**config.mk**
```make
export PLATFORM = ihp-sg13g2
export DESIGN_NAME = cache_wb_ctrl
export DESIGN_NICKNAME = d
export VERILOG_FILES = /design/src/rtl/cache_wb_ctrl.sv
export SDC_FILE = /design/constraint.sdc
export NUM_CORES = 2
export LEC_CHECK = 0
export BUFFER_PORTS_ARGS = -buffer_cell sg13g2_buf_2
export CELL_PAD_IN_SITES_DETAIL_PLACEMENT = 0
export CELL_PAD_IN_SITES_GLOBAL_PLACEMENT = 1
export CORE_MARGIN = 22
export CORE_UTILIZATION = 40
export CTS_BUF_LIST = sg13g2_buf_4
export DETAILED_ROUTE_END_ITERATION = 7
export GPL_TIMING_DRIVEN = 1
export PLACE_DENSITY = 0.75
export SETUP_SLACK_MARGIN = 0.2
export SLEW_MARGIN = 40
export SYNTH_ARGS = -nofsm -noshare
export SYNTH_HDL_FRONTEND = slang
export SYNTH_SLANG_ARGS = --single-unit
```
**constraint.sdc**
```tcl
create_clock -name clk -period 6.8 [get_ports clk]
set_input_delay 1.02 -clock clk [delete_from_list [all_inputs] [get_ports clk]]
set_output_delay 1.02 -clock clk [all_outputs]
set_load 0.01 [all_outputs]
```
**src/rtl/cache_wb_ctrl.sv**
```systemverilog
// cache_wb_ctrl: N-way set-associative write-back data-cache controller.
//
// Sits between a core load/store port, a word-wide byte-enabled data SRAM
// and an external memory bus. Tags, valid, dirty and per-way age counters
// are kept in registers. The data SRAM holds WORDS_PER_LINE words per way.
// A miss picks a victim (lowest invalid way, otherwise the oldest way with
// ties going to the lowest index). A dirty victim is written back, the line
// is refilled, and the original access then replays as a hit.
//
// Address split: tag | index | word offset | byte offset.
//
// Ports:
//   clk, rst            clock, synchronous active-high reset
//   req_*               core request (valid/ready), we, addr, be, wdata
//   rsp_valid/rsp_rdata one-cycle completion pulse; load data held until the
//                       next rsp_valid
//   sram_*              data SRAM strobe, byte write enables, {way,index,word}
//                       address, write data, read data (SRAM_LATENCY cycles)
//   mem_*               memory bus; mem_req held until mem_ack, mem_rdata
//                       valid together with mem_ack on reads
//   dbg_state           current FSM state
//
// Optional build macro CACHE_WB_CTRL_STATS_EN adds the saturating 32-bit
// counters stat_hits, stat_misses and stat_writebacks (cleared by rst).
//
// Handshakes: a transfer on a valid/ready pair happens in exactly the cycle
// where both are high; once raised, mem_req stays high with mem_addr,
// mem_we and mem_wdata stable until the cycle in which mem_ack is seen.
module cache_wb_ctrl #(
  parameter int DATA_WIDTH     = 32,
  parameter int ADDR_WIDTH     = 32,
  parameter int N_WAYS         = 4,
  parameter int NUM_SETS       = 16,
  parameter int WORDS_PER_LINE = 4,
  parameter int SRAM_LATENCY   = 1,
  parameter int AGE_BITS       = 8,
  localparam int BYTES         = DATA_WIDTH / 8,
  localparam int SRAM_AW       = $clog2(N_WAYS * NUM_SETS * WORDS_PER_LINE)
) (
  input  logic                  clk,
  input  logic                  rst,
  input  logic                  req_valid,
  output logic                  req_ready,
  input  logic                  req_we,
  input  logic [ADDR_WIDTH-1:0] req_addr,
  input  logic [BYTES-1:0]      req_be,
  input  logic [DATA_WIDTH-1:0] req_wdata,
  output logic                  rsp_valid,
  output logic [DATA_WIDTH-1:0] rsp_rdata,
  output logic                  sram_en,
  output logic [BYTES-1:0]      sram_we,
  output logic [SRAM_AW-1:0]    sram_addr,
  output logic [DATA_WIDTH-1:0] sram_din,
  input  logic [DATA_WIDTH-1:0] sram_dout,
  output logic                  mem_req,
  output logic                  mem_we,
  output logic [ADDR_WIDTH-1:0] mem_addr,
  output logic [DATA_WIDTH-1:0] mem_wdata,
  input  logic                  mem_ack,
  input  logic [DATA_WIDTH-1:0] mem_rdata,
  output logic [2:0]            dbg_state
`ifdef CACHE_WB_CTRL_STATS_EN
  ,
  output logic [31:0]           stat_hits,
  output logic [31:0]           stat_misses,
  output logic [31:0]           stat_writebacks
`endif
);

  localparam int OFF_W = $clog2(BYTES);
  localparam int WRD_W = $clog2(WORDS_PER_LINE);
  localparam int IDX_W = $clog2(NUM_SETS);
  localparam int WAY_W = $clog2(N_WAYS);
  localparam int TAG_W = ADDR_WIDTH - IDX_W - WRD_W - OFF_W;
  localparam int CNT_W = $clog2(SRAM_LATENCY + 1) + 1;

  localparam logic [2:0] S_INIT   = 3'd0;
  localparam logic [2:0] S_IDLE   = 3'd1;
  localparam logic [2:0] S_ACCESS = 3'd2;
  localparam logic [2:0] S_RESP   = 3'd3;
  localparam logic [2:0] S_WB_RD  = 3'd4;
  localparam logic [2:0] S_WB_MEM = 3'd5;
  localparam logic [2:0] S_FILL   = 3'd6;

  logic [2:0]            state;
  logic [CNT_W-1:0]      cnt;       // SRAM latency counter
  logic [WRD_W-1:0]      word_q;    // WB/FILL beat counter, wraps naturally
  logic [WAY_W-1:0]      way_q;     // hit way or victim way of the request
  logic                  we_q;
  logic [TAG_W-1:0]      tag_r_q;
  logic [IDX_W-1:0]      idx_q;
  logic [WRD_W-1:0]      wrd_q;
  logic [BYTES-1:0]      be_q;
  logic [DATA_WIDTH-1:0] wdata_q;
  logic [TAG_W-1:0]      wb_tag_q;
  logic [DATA_WIDTH-1:0] wb_data_q;
  logic [DATA_WIDTH-1:0] rdata_q;

  logic [TAG_W-1:0]    tag_q   [NUM_SETS][N_WAYS];
  logic [AGE_BITS-1:0] age_q   [NUM_SETS][N_WAYS];
  logic [N_WAYS-1:0]   valid_q [NUM_SETS];
  logic [N_WAYS-1:0]   dirty_q [NUM_SETS];

  logic [TAG_W-1:0] in_tag;
  logic [IDX_W-1:0] in_idx;
  logic [WRD_W-1:0] in_wrd;
  logic             unused_off;

  assign in_tag     = req_addr[ADDR_WIDTH-1 -: TAG_W];
  assign in_idx     = req_addr[OFF_W+WRD_W +: IDX_W];
  assign in_wrd     = req_addr[OFF_W +: WRD_W];
  assign unused_off = ^req_addr[OFF_W-1:0];

  // Lookup and victim choice for the request currently on the port.
  logic                hit;
  logic [WAY_W-1:0]    hit_way;
  logic [WAY_W-1:0]    vict_way;
  logic [AGE_BITS-1:0] max_age;
  logic                inv_found;
  logic [WAY_W-1:0]    acc_way;

  always_comb begin
    hit     = 1'b0;
    hit_way = '0;
    for (int w = 0; w < N_WAYS; w++) begin
      if (!hit && valid_q[in_idx][w] && tag_q[in_idx][w] == in_tag) begin
        hit     = 1'b1;
        hit_way = WAY_W'(w);
      end
    end
    // Oldest way first (strict > keeps the lowest index on ties); an invalid
    // way, if any, overrides it.
    vict_way = '0;
    max_age  = age_q[in_idx][0];
    for (int w = 1; w < N_WAYS; w++) begin
      if (age_q[in_idx][w] > max_age) begin
        max_age  = age_q[in_idx][w];
        vict_way = WAY_W'(w);
      end
    end
    inv_found = 1'b0;
    for (int w = 0; w < N_WAYS; w++) begin
      if (!inv_found && !valid_q[in_idx][w]) begin
        inv_found = 1'b1;
        vict_way  = WAY_W'(w);
      end
    end
    acc_way = hit ? hit_way : vict_way;
  end

  always_ff @(posedge clk) begin
    if (rst) begin
      state     <= S_INIT;
      cnt       <= '0;
      word_q    <= '0;
      way_q     <= '0;
      we_q      <= 1'b0;
      tag_r_q   <= '0;
      idx_q     <= '0;
      wrd_q     <= '0;
      be_q      <= '0;
      wdata_q   <= '0;
      wb_tag_q  <= '0;
      wb_data_q <= '0;
      rdata_q   <= '0;
      for (int s = 0; s < NUM_SETS; s++) begin
        valid_q[s] <= '0;
        dirty_q[s] <= '0;
        for (int w = 0; w < N_WAYS; w++) begin
          tag_q[s][w] <= '0;
          age_q[s][w] <= '0;
        end
      end
    end else begin
      case (state)
        S_INIT: state <= S_IDLE;
        S_IDLE: begin
          if (req_valid) begin
            we_q    <= req_we;
            tag_r_q <= in_tag;
            idx_q   <= in_idx;
            wrd_q   <= in_wrd;
            be_q    <= req_be;
            wdata_q <= req_wdata;
            way_q   <= acc_way;
            cnt     <= '0;
            word_q  <= '0;
            // The accessed (or about-to-be-filled) way becomes youngest.
            for (int w = 0; w < N_WAYS; w++) begin
              if (WAY_W'(w) == acc_way)
                age_q[in_idx][w] <= '0;
              else if (valid_q[in_idx][w] && age_q[in_idx][w] != {AGE_BITS{1'b1}})
                age_q[in_idx][w] <= age_q[in_idx][w] + 1'b1;
            end
            if (hit) begin
              state <= S_ACCESS;
            end else if (valid_q[in_idx][vict_way] && dirty_q[in_idx][vict_way]) begin
              wb_tag_q <= tag_q[in_idx][vict_way];
              state    <= S_WB_RD;
            end else begin
              state <= S_FILL;
            end
          end
        end
        S_ACCESS: begin
          if (cnt == '0 && we_q) dirty_q[idx_q][way_q] <= 1'b1;
          if (cnt == CNT_W'(SRAM_LATENCY - 1)) begin
            cnt   <= '0;
            state <= S_RESP;
          end else begin
            cnt <= cnt + 1'b1;
          end
        end
        S_RESP: begin
          if (!we_q) rdata_q <= sram_dout;
          state <= S_IDLE;
        end
        S_WB_RD: begin
          // Read issued at cnt==0, data valid once cnt reaches the latency.
          if (cnt == CNT_W'(SRAM_LATENCY)) begin
            wb_data_q <= sram_dout;
            cnt       <= '0;
            state     <= S_WB_MEM;
          end else begin
            cnt <= cnt + 1'b1;
          end
        end
        S_WB_MEM: begin
          if (mem_ack) begin
            word_q <= word_q + 1'b1;
            if (word_q == {WRD_W{1'b1}}) begin
              dirty_q[idx_q][way_q] <= 1'b0;
              state                 <= S_FILL;
            end else begin
              state <= S_WB_RD;
            end
          end
        end
        S_FILL: begin
          if (mem_ack) begin
            word_q <= word_q + 1'b1;
            if (word_q == {WRD_W{1'b1}}) begin
              tag_q[idx_q][way_q]   <= tag_r_q;
              valid_q[idx_q][way_q] <= 1'b1;
              dirty_q[idx_q][way_q] <= 1'b0;
              cnt                   <= '0;
              state                 <= S_ACCESS;
            end
          end
        end
        default: state <= S_INIT;
      endcase
    end
  end

  always_comb begin
    req_ready = (state == S_IDLE);
    rsp_valid = (state == S_RESP);
    // Load data goes out straight from the SRAM in the RESP cycle and is
    // held from rdata_q afterwards.
    rsp_rdata = (state == S_RESP && !we_q) ? sram_dout : rdata_q;
    dbg_state = state;
    sram_en   = 1'b0;
    sram_we   = '0;
    sram_addr = '0;
    sram_din  = '0;
    mem_req   = 1'b0;
    mem_we    = 1'b0;
    mem_addr  = '0;
    mem_wdata = '0;
    case (state)
      S_ACCESS: begin
        if (cnt == '0) begin
          sram_en   = 1'b1;
          sram_addr = {way_q, idx_q, wrd_q};
          if (we_q) begin
            sram_we  = be_q;
            sram_din = wdata_q;
          end
        end
      end
      S_WB_RD: begin
        if (cnt == '0) begin
          sram_en   = 1'b1;
          sram_addr = {way_q, idx_q, word_q};
        end
      end
      S_WB_MEM: begin
        mem_req   = 1'b1;
        mem_we    = 1'b1;
        mem_addr  = {wb_tag_q, idx_q, word_q, {OFF_W{1'b0}}};
        mem_wdata = wb_data_q;
      end
      S_FILL: begin
        mem_req  = 1'b1;
        mem_addr = {tag_r_q, idx_q, word_q, {OFF_W{1'b0}}};
        if (mem_ack) begin
          sram_en   = 1'b1;
          sram_we   = '1;
          sram_addr = {way_q, idx_q, word_q};
          sram_din  = mem_rdata;
        end
      end
      default: ;
    endcase
  end

`ifdef CACHE_WB_CTRL_STATS_EN
  always_ff @(posedge clk) begin
    if (rst) begin
      stat_hits       <= '0;
      stat_misses     <= '0;
      stat_writebacks <= '0;
    end else begin
      if (state == S_IDLE && req_valid) begin
        if (hit && stat_hits != '1) stat_hits <= stat_hits + 1'b1;
        if (!hit && stat_misses != '1) stat_misses <= stat_misses + 1'b1;
      end
      if (state == S_WB_MEM && mem_ack && word_q == {WRD_W{1'b1}} && stat_writebacks != '1)
        stat_writebacks <= stat_writebacks + 1'b1;
    end
  end
`endif

endmodule

```
; Word-level counts from Yosys, hierarchy flattened
; Memories as Yosys holds them, arrays and structs flattened.
; Cells that the tools add are included.
[totals]
regBits = 164
ramBits = 2176
output_inout_bits = 148
memories = 4
[mem_list]
columns = memory, words, width, read_ports, rd_ports_with_merged_regs, write_ports, line
row1 = tag_q, 16, 96, 1, 0, 16, 99  ; logic [TAG_W-1:0] tag_q [NUM_SETS][N_WAYS];
row2 = age_q, 16, 32, 1, 0, 16, 100  ; logic [AGE_BITS-1:0] age_q [NUM_SETS][N_WAYS];
row3 = dirty_q, 16, 4, 1, 0, 16, 102  ; logic [N_WAYS-1:0] dirty_q [NUM_SETS];
row4 = valid_q, 16, 4, 1, 0, 16, 101  ; logic [N_WAYS-1:0] valid_q [NUM_SETS];
[op_classes]
add_sub_neg = 6
order_cmp = 9
eq_ne = 26
mux = 152
n_bitwise = 16
reduce_logical = 47
[op_table]
columns = cell, count
row1 = $mux 96, 3
row2 = $mux 32, 6
row3 = $pmux 32 s2, 2
row4 = $eq 24x24->1, 4
row5 = $reduce_or 96->1, 1
row6 = $mux 1, 79
row7 = $mux 24, 3
row8 = $mux 8, 9
row9 = $mux 4, 15
row10 = $bmux 24 s2, 1
row11 = $demux 24 s2, 1
row12 = $mux 2, 17
row13 = $add 8x1->8 const B, 4
row14 = $ne 8x8->1 const B, 4
row15 = $reduce_or 32->1, 1
row16 = $gt 8x8->1, 3
row17 = $pmux 8 s3, 1
row18 = $mux 3, 7
row19 = $logic_and 1x1->1, 19
row20 = $pmux 3 s6, 1
row21 = $ne 2x2->1 const B, 6
row22 = $or 1x1->1, 12
row23 = $eq 3x3->1 const B, 3
row24 = $logic_not 1->1, 9
row25 = other kinds (30), 45

; Depth between registers and ports, before layout
; An unclocked memory read counts as a cell.
[depth]
ltp_word = 26
ltp_mapped = 33
ltp_nobuf = 17

; Worst setup path before layout
; OpenSTA, ideal clock, no wires.
[synth_path]
kind = in2reg
start = input req_addr[5]
end = memory age_q[0][24] in the netlist's numbering
setup_time_ns = 0.119
t_arrival_ns = 4.234
slack_ns = 2.447
cell_stages = 29
path_buffers = 12
cell_sequence = buf_16 > buf_16 > mux4_1 > nand2_1 > and4_2 > buf_8 > xnor2_1 > or4_1 > a21oi_2 > nor3_2 > buf_8 > or4_1 > a221oi_1 > buf_4 > nand2b_2 > buf_8 > a21o_2 > buf_8 > a221oi_1 > or3_1 > buf_8 > nand4_1 > buf_4 > a221oi_1 > buf_8 > buf_16 > o21ai_1 > buf_8 > a21o_1
[synth_lines]
columns = element, line
row1 = start: declaration, 45  ; input logic [ADDR_WIDTH-1:0] req_addr,
row2 = end: declaration, 100

==> results.txt <==
MaxCap Viol Count - 0
Reg2reg start - age_q[5][26]
IO Port Bufs - 280
Cts repair resizes - 0
Leakage - 20200 nW
Slowest stage cell, crit path - o21ai_1
Tap Cells - 0
R2R cell count - 20
Critical path class - input port to flop
CTS Buf Count - 495
Worst slew margin - 36.0%
DR WL/cell - 32.6 um
Clk sinks - 2340
Worst-path fanout max - 8
Critical path cell sequence - buf_2 > buf_4 > buf_8 > buf_4 > buf_1 > buf_1 > mux4_1 > mux4_1 > xnor2_1 > nand4_1 > nor4_1 > nand4_1 > and2_1 > and4_1 > o21ai_1 > buf_4 > buf_1 > nand4_1 > nand3_1
Final setup viols - 0
Congestion Overflow GR - 0
Critical Path Sink Type - flop
Data required time at the worst endpoint - 7.52 ns
CP Data Arrival Time - 6.38 ns
Vias/cell - 6.00
Worst skew pair latency - 0.90 ns
Final hold slack - 0.295 ns
Final Skew - 0.0686 ns
Hold crit path type - flop to flop
RSZ-0062 raised after global routing - false
Seq cells post-synth - 2340
Nets - 16100
Synth-to-layout area growth - 12.0%
Yosys top cell area share - 51.0%
Yosys warnings - 1
Worst-margin pin slew - 1.60 ns
Via count - 97500
Die W - 793 um
Synth cell count leaders - nand2_1 (3630), dfrbpq_1 (2340), o21ai_1 (1937)
Syn Inst Count - 12600
Area contributors post-synth - dfrbpq_1 (51%), nand2_1 (12%), mux4_1 (12%), o21ai_1 (7.8%), buf_1 (3.8%)
Setup Fix Bufs, Post-CTS - 0
Tot GR Track Use - 10.4%
Share of layout cells above drive strength 1 - 6.11%
Violated checks - fanout limit
Max frequency - 176 MHz
Die Area - 0.630 mm^2
Max-fanout violation count - 4
Top_reg_cell synth - dfrbpq_1
Max-slew violations - 0
Period utilization - 83.3%
TritonCTS clock tree - built
First drt pass iteration count - 5
Initial Util - 40.1%
Critical Path Source - req_addr[4]
Synth area leader - dfrbpq_1
Startpoint Class - input port
Post-Syn Area - 0.225 mm^2
Area occupied by multi-input gates - 0.0930 mm^2
Count leader, synth - nand2_1
Worst R2R End - age_q[8][9]
First-pass GRT wire length - 767000 um
Initial antenna violation count - 12
Clock period minus worst slack - 5.67 ns
Drt total wl - 530000 um
Final number of hold-violating endpoints - 0
Worst slack, placed - 0.344 ns
Die Y-Extent - 793 um
Outcome - complete, but fails checks
GP Congestion - 0.524
Register-to-register setup slack - 1.90 ns
Largest net degree at the start of global routing - 17
Final ANT Viol Nets - 0
FF+latch area - 0.115 mm^2
WHS Endpoint - tag_q[5][52]
Core area - 0.561 mm^2
Detail Placement HPWL - 410000 um
Drc violations - 0
Number of global-route vias before repair - 98000
Count of unique library cells instantiated by Yosys - 44
H-tree Lvls - 6
Cell Rows - 198
Register area share after synthesis - 51.0%
Max VDD drop - 0.00446 V
Pwr/cell area - 110 mW/mm^2
Clock Path Buffers - 4
Hold depth - 2
Setup ws final - 1.13 ns
DRT iter0 DRCs - 5192
Hold Startpoint - tag_q[5][52]
Setup TNS - 0 ns
Clk slew on worst S/H paths - 0.04 ns
Synthesized area per cell - 17.8 um^2
CP max stage delay - 0.90 ns
Post-CTS Hold Fix Bufs - 0
Num ports - 285
Fillers - 33400
Root Buffer - buf_4
## cell type report
class,count,area share [%]
multi-input combinational,8371,37.0
tie,2342,6.76
inverter,342,0.740
sequential,2340,45.6
timing repair buffer,2092,6.41
clock inverter,241,0.581
antenna,3,0.00649
clock buffer,517,2.98
## kinds of logic after synthesis
family / Yosys count / share of synthesized area, %
AO/OA/AOI/OAI: 2548 / 10.9
XOR/XNOR: 138 / 0.892
AND/OR/NAND/NOR: 4955 / 17.5
flip-flops: 2340 / 51.0
multiplexers: 730 / 12.0
buffers and inverters: 1919 / 7.58
other: 2 / 0.00646
## placed cells by master (no fill, tap or decap), types with 183 or more instances in the layout
cell      synthesis  routed
inv_1           342     518
nand4_1         267     267
buf_4           131     531
mux4_1          689     689
a21o_1          332     332
nand2_1        3630    3630
buf_1          1181    1722
nand3_1         183     183
o21ai_1        1937    1937
nor2_1          217     217
dfrbpq_1       2340    2340
tiehi             1    2340
buf_2           133     342
nor4_1          261     261
## worst max-delay path, delay by kind of cell
family	cells	cell delay, ns
mux	2	0.67
compound gates	1	0.90
xor+xnor	1	0.12
simple gates	7	1.70
buf+inv	8	1.94
## through the flow
stage / std cells / power, W / area [um^2] / util, %
detailed placement: 15500 / 0.0213 / 243000 / 43.3
global placement: 15500 / 0.0213 / 243000 / 43.3
floorplan: 15000 / 0.0207 / 242000 / -
CTS: 16200 / 0.0276 / 252000 / 44.9
global route: 16200 / 0.0284 / 252000 / 44.9
finish: 16200 / 0.0276 / 252000 / 44.9
## report_power, final
part	total [W]	internal, W	switching (W)
Sequential	0.0189	0.0188	0.000131
Combinational	0.00213	0.000795	0.00133
Clock	0.00656	0.00291	0.00363
Total	0.0276	0.0225	0.00509
## how the worst max path moves through the flow
stage,end,slack (ns),cells past startpoint
final,age_q[8][9],1.13,19
after global routing,age_q[10][9],1.15,19
after CTS,age_q[10][9],1.35,19
after detailed placement,age_q[10][9],0.34,19
after global placement,age_q[10][9],0.36,20
after floorplan,age_q[0][24],2.45,29
## sequential cells by signal, summed over array words and instances (netlist names), 24 cells and up
name       cells
age_q        512
wdata_q       32
tag_q       1536
dirty_q       64
valid_q       64
wb_data_q     32
tag_r_q       24
rdata_q       32
wb_tag_q      24
## metal layers
layer	GRT usage (%)	wire [um]	vias to the layer above
Metal3	17.5	243000	2143
Metal1	-	-	50400
Metal4	0.291	18700	167
Metal2	23.8	261000	44800
Metal5	0.466	7220	-
(Power assumes the default switching activity.)
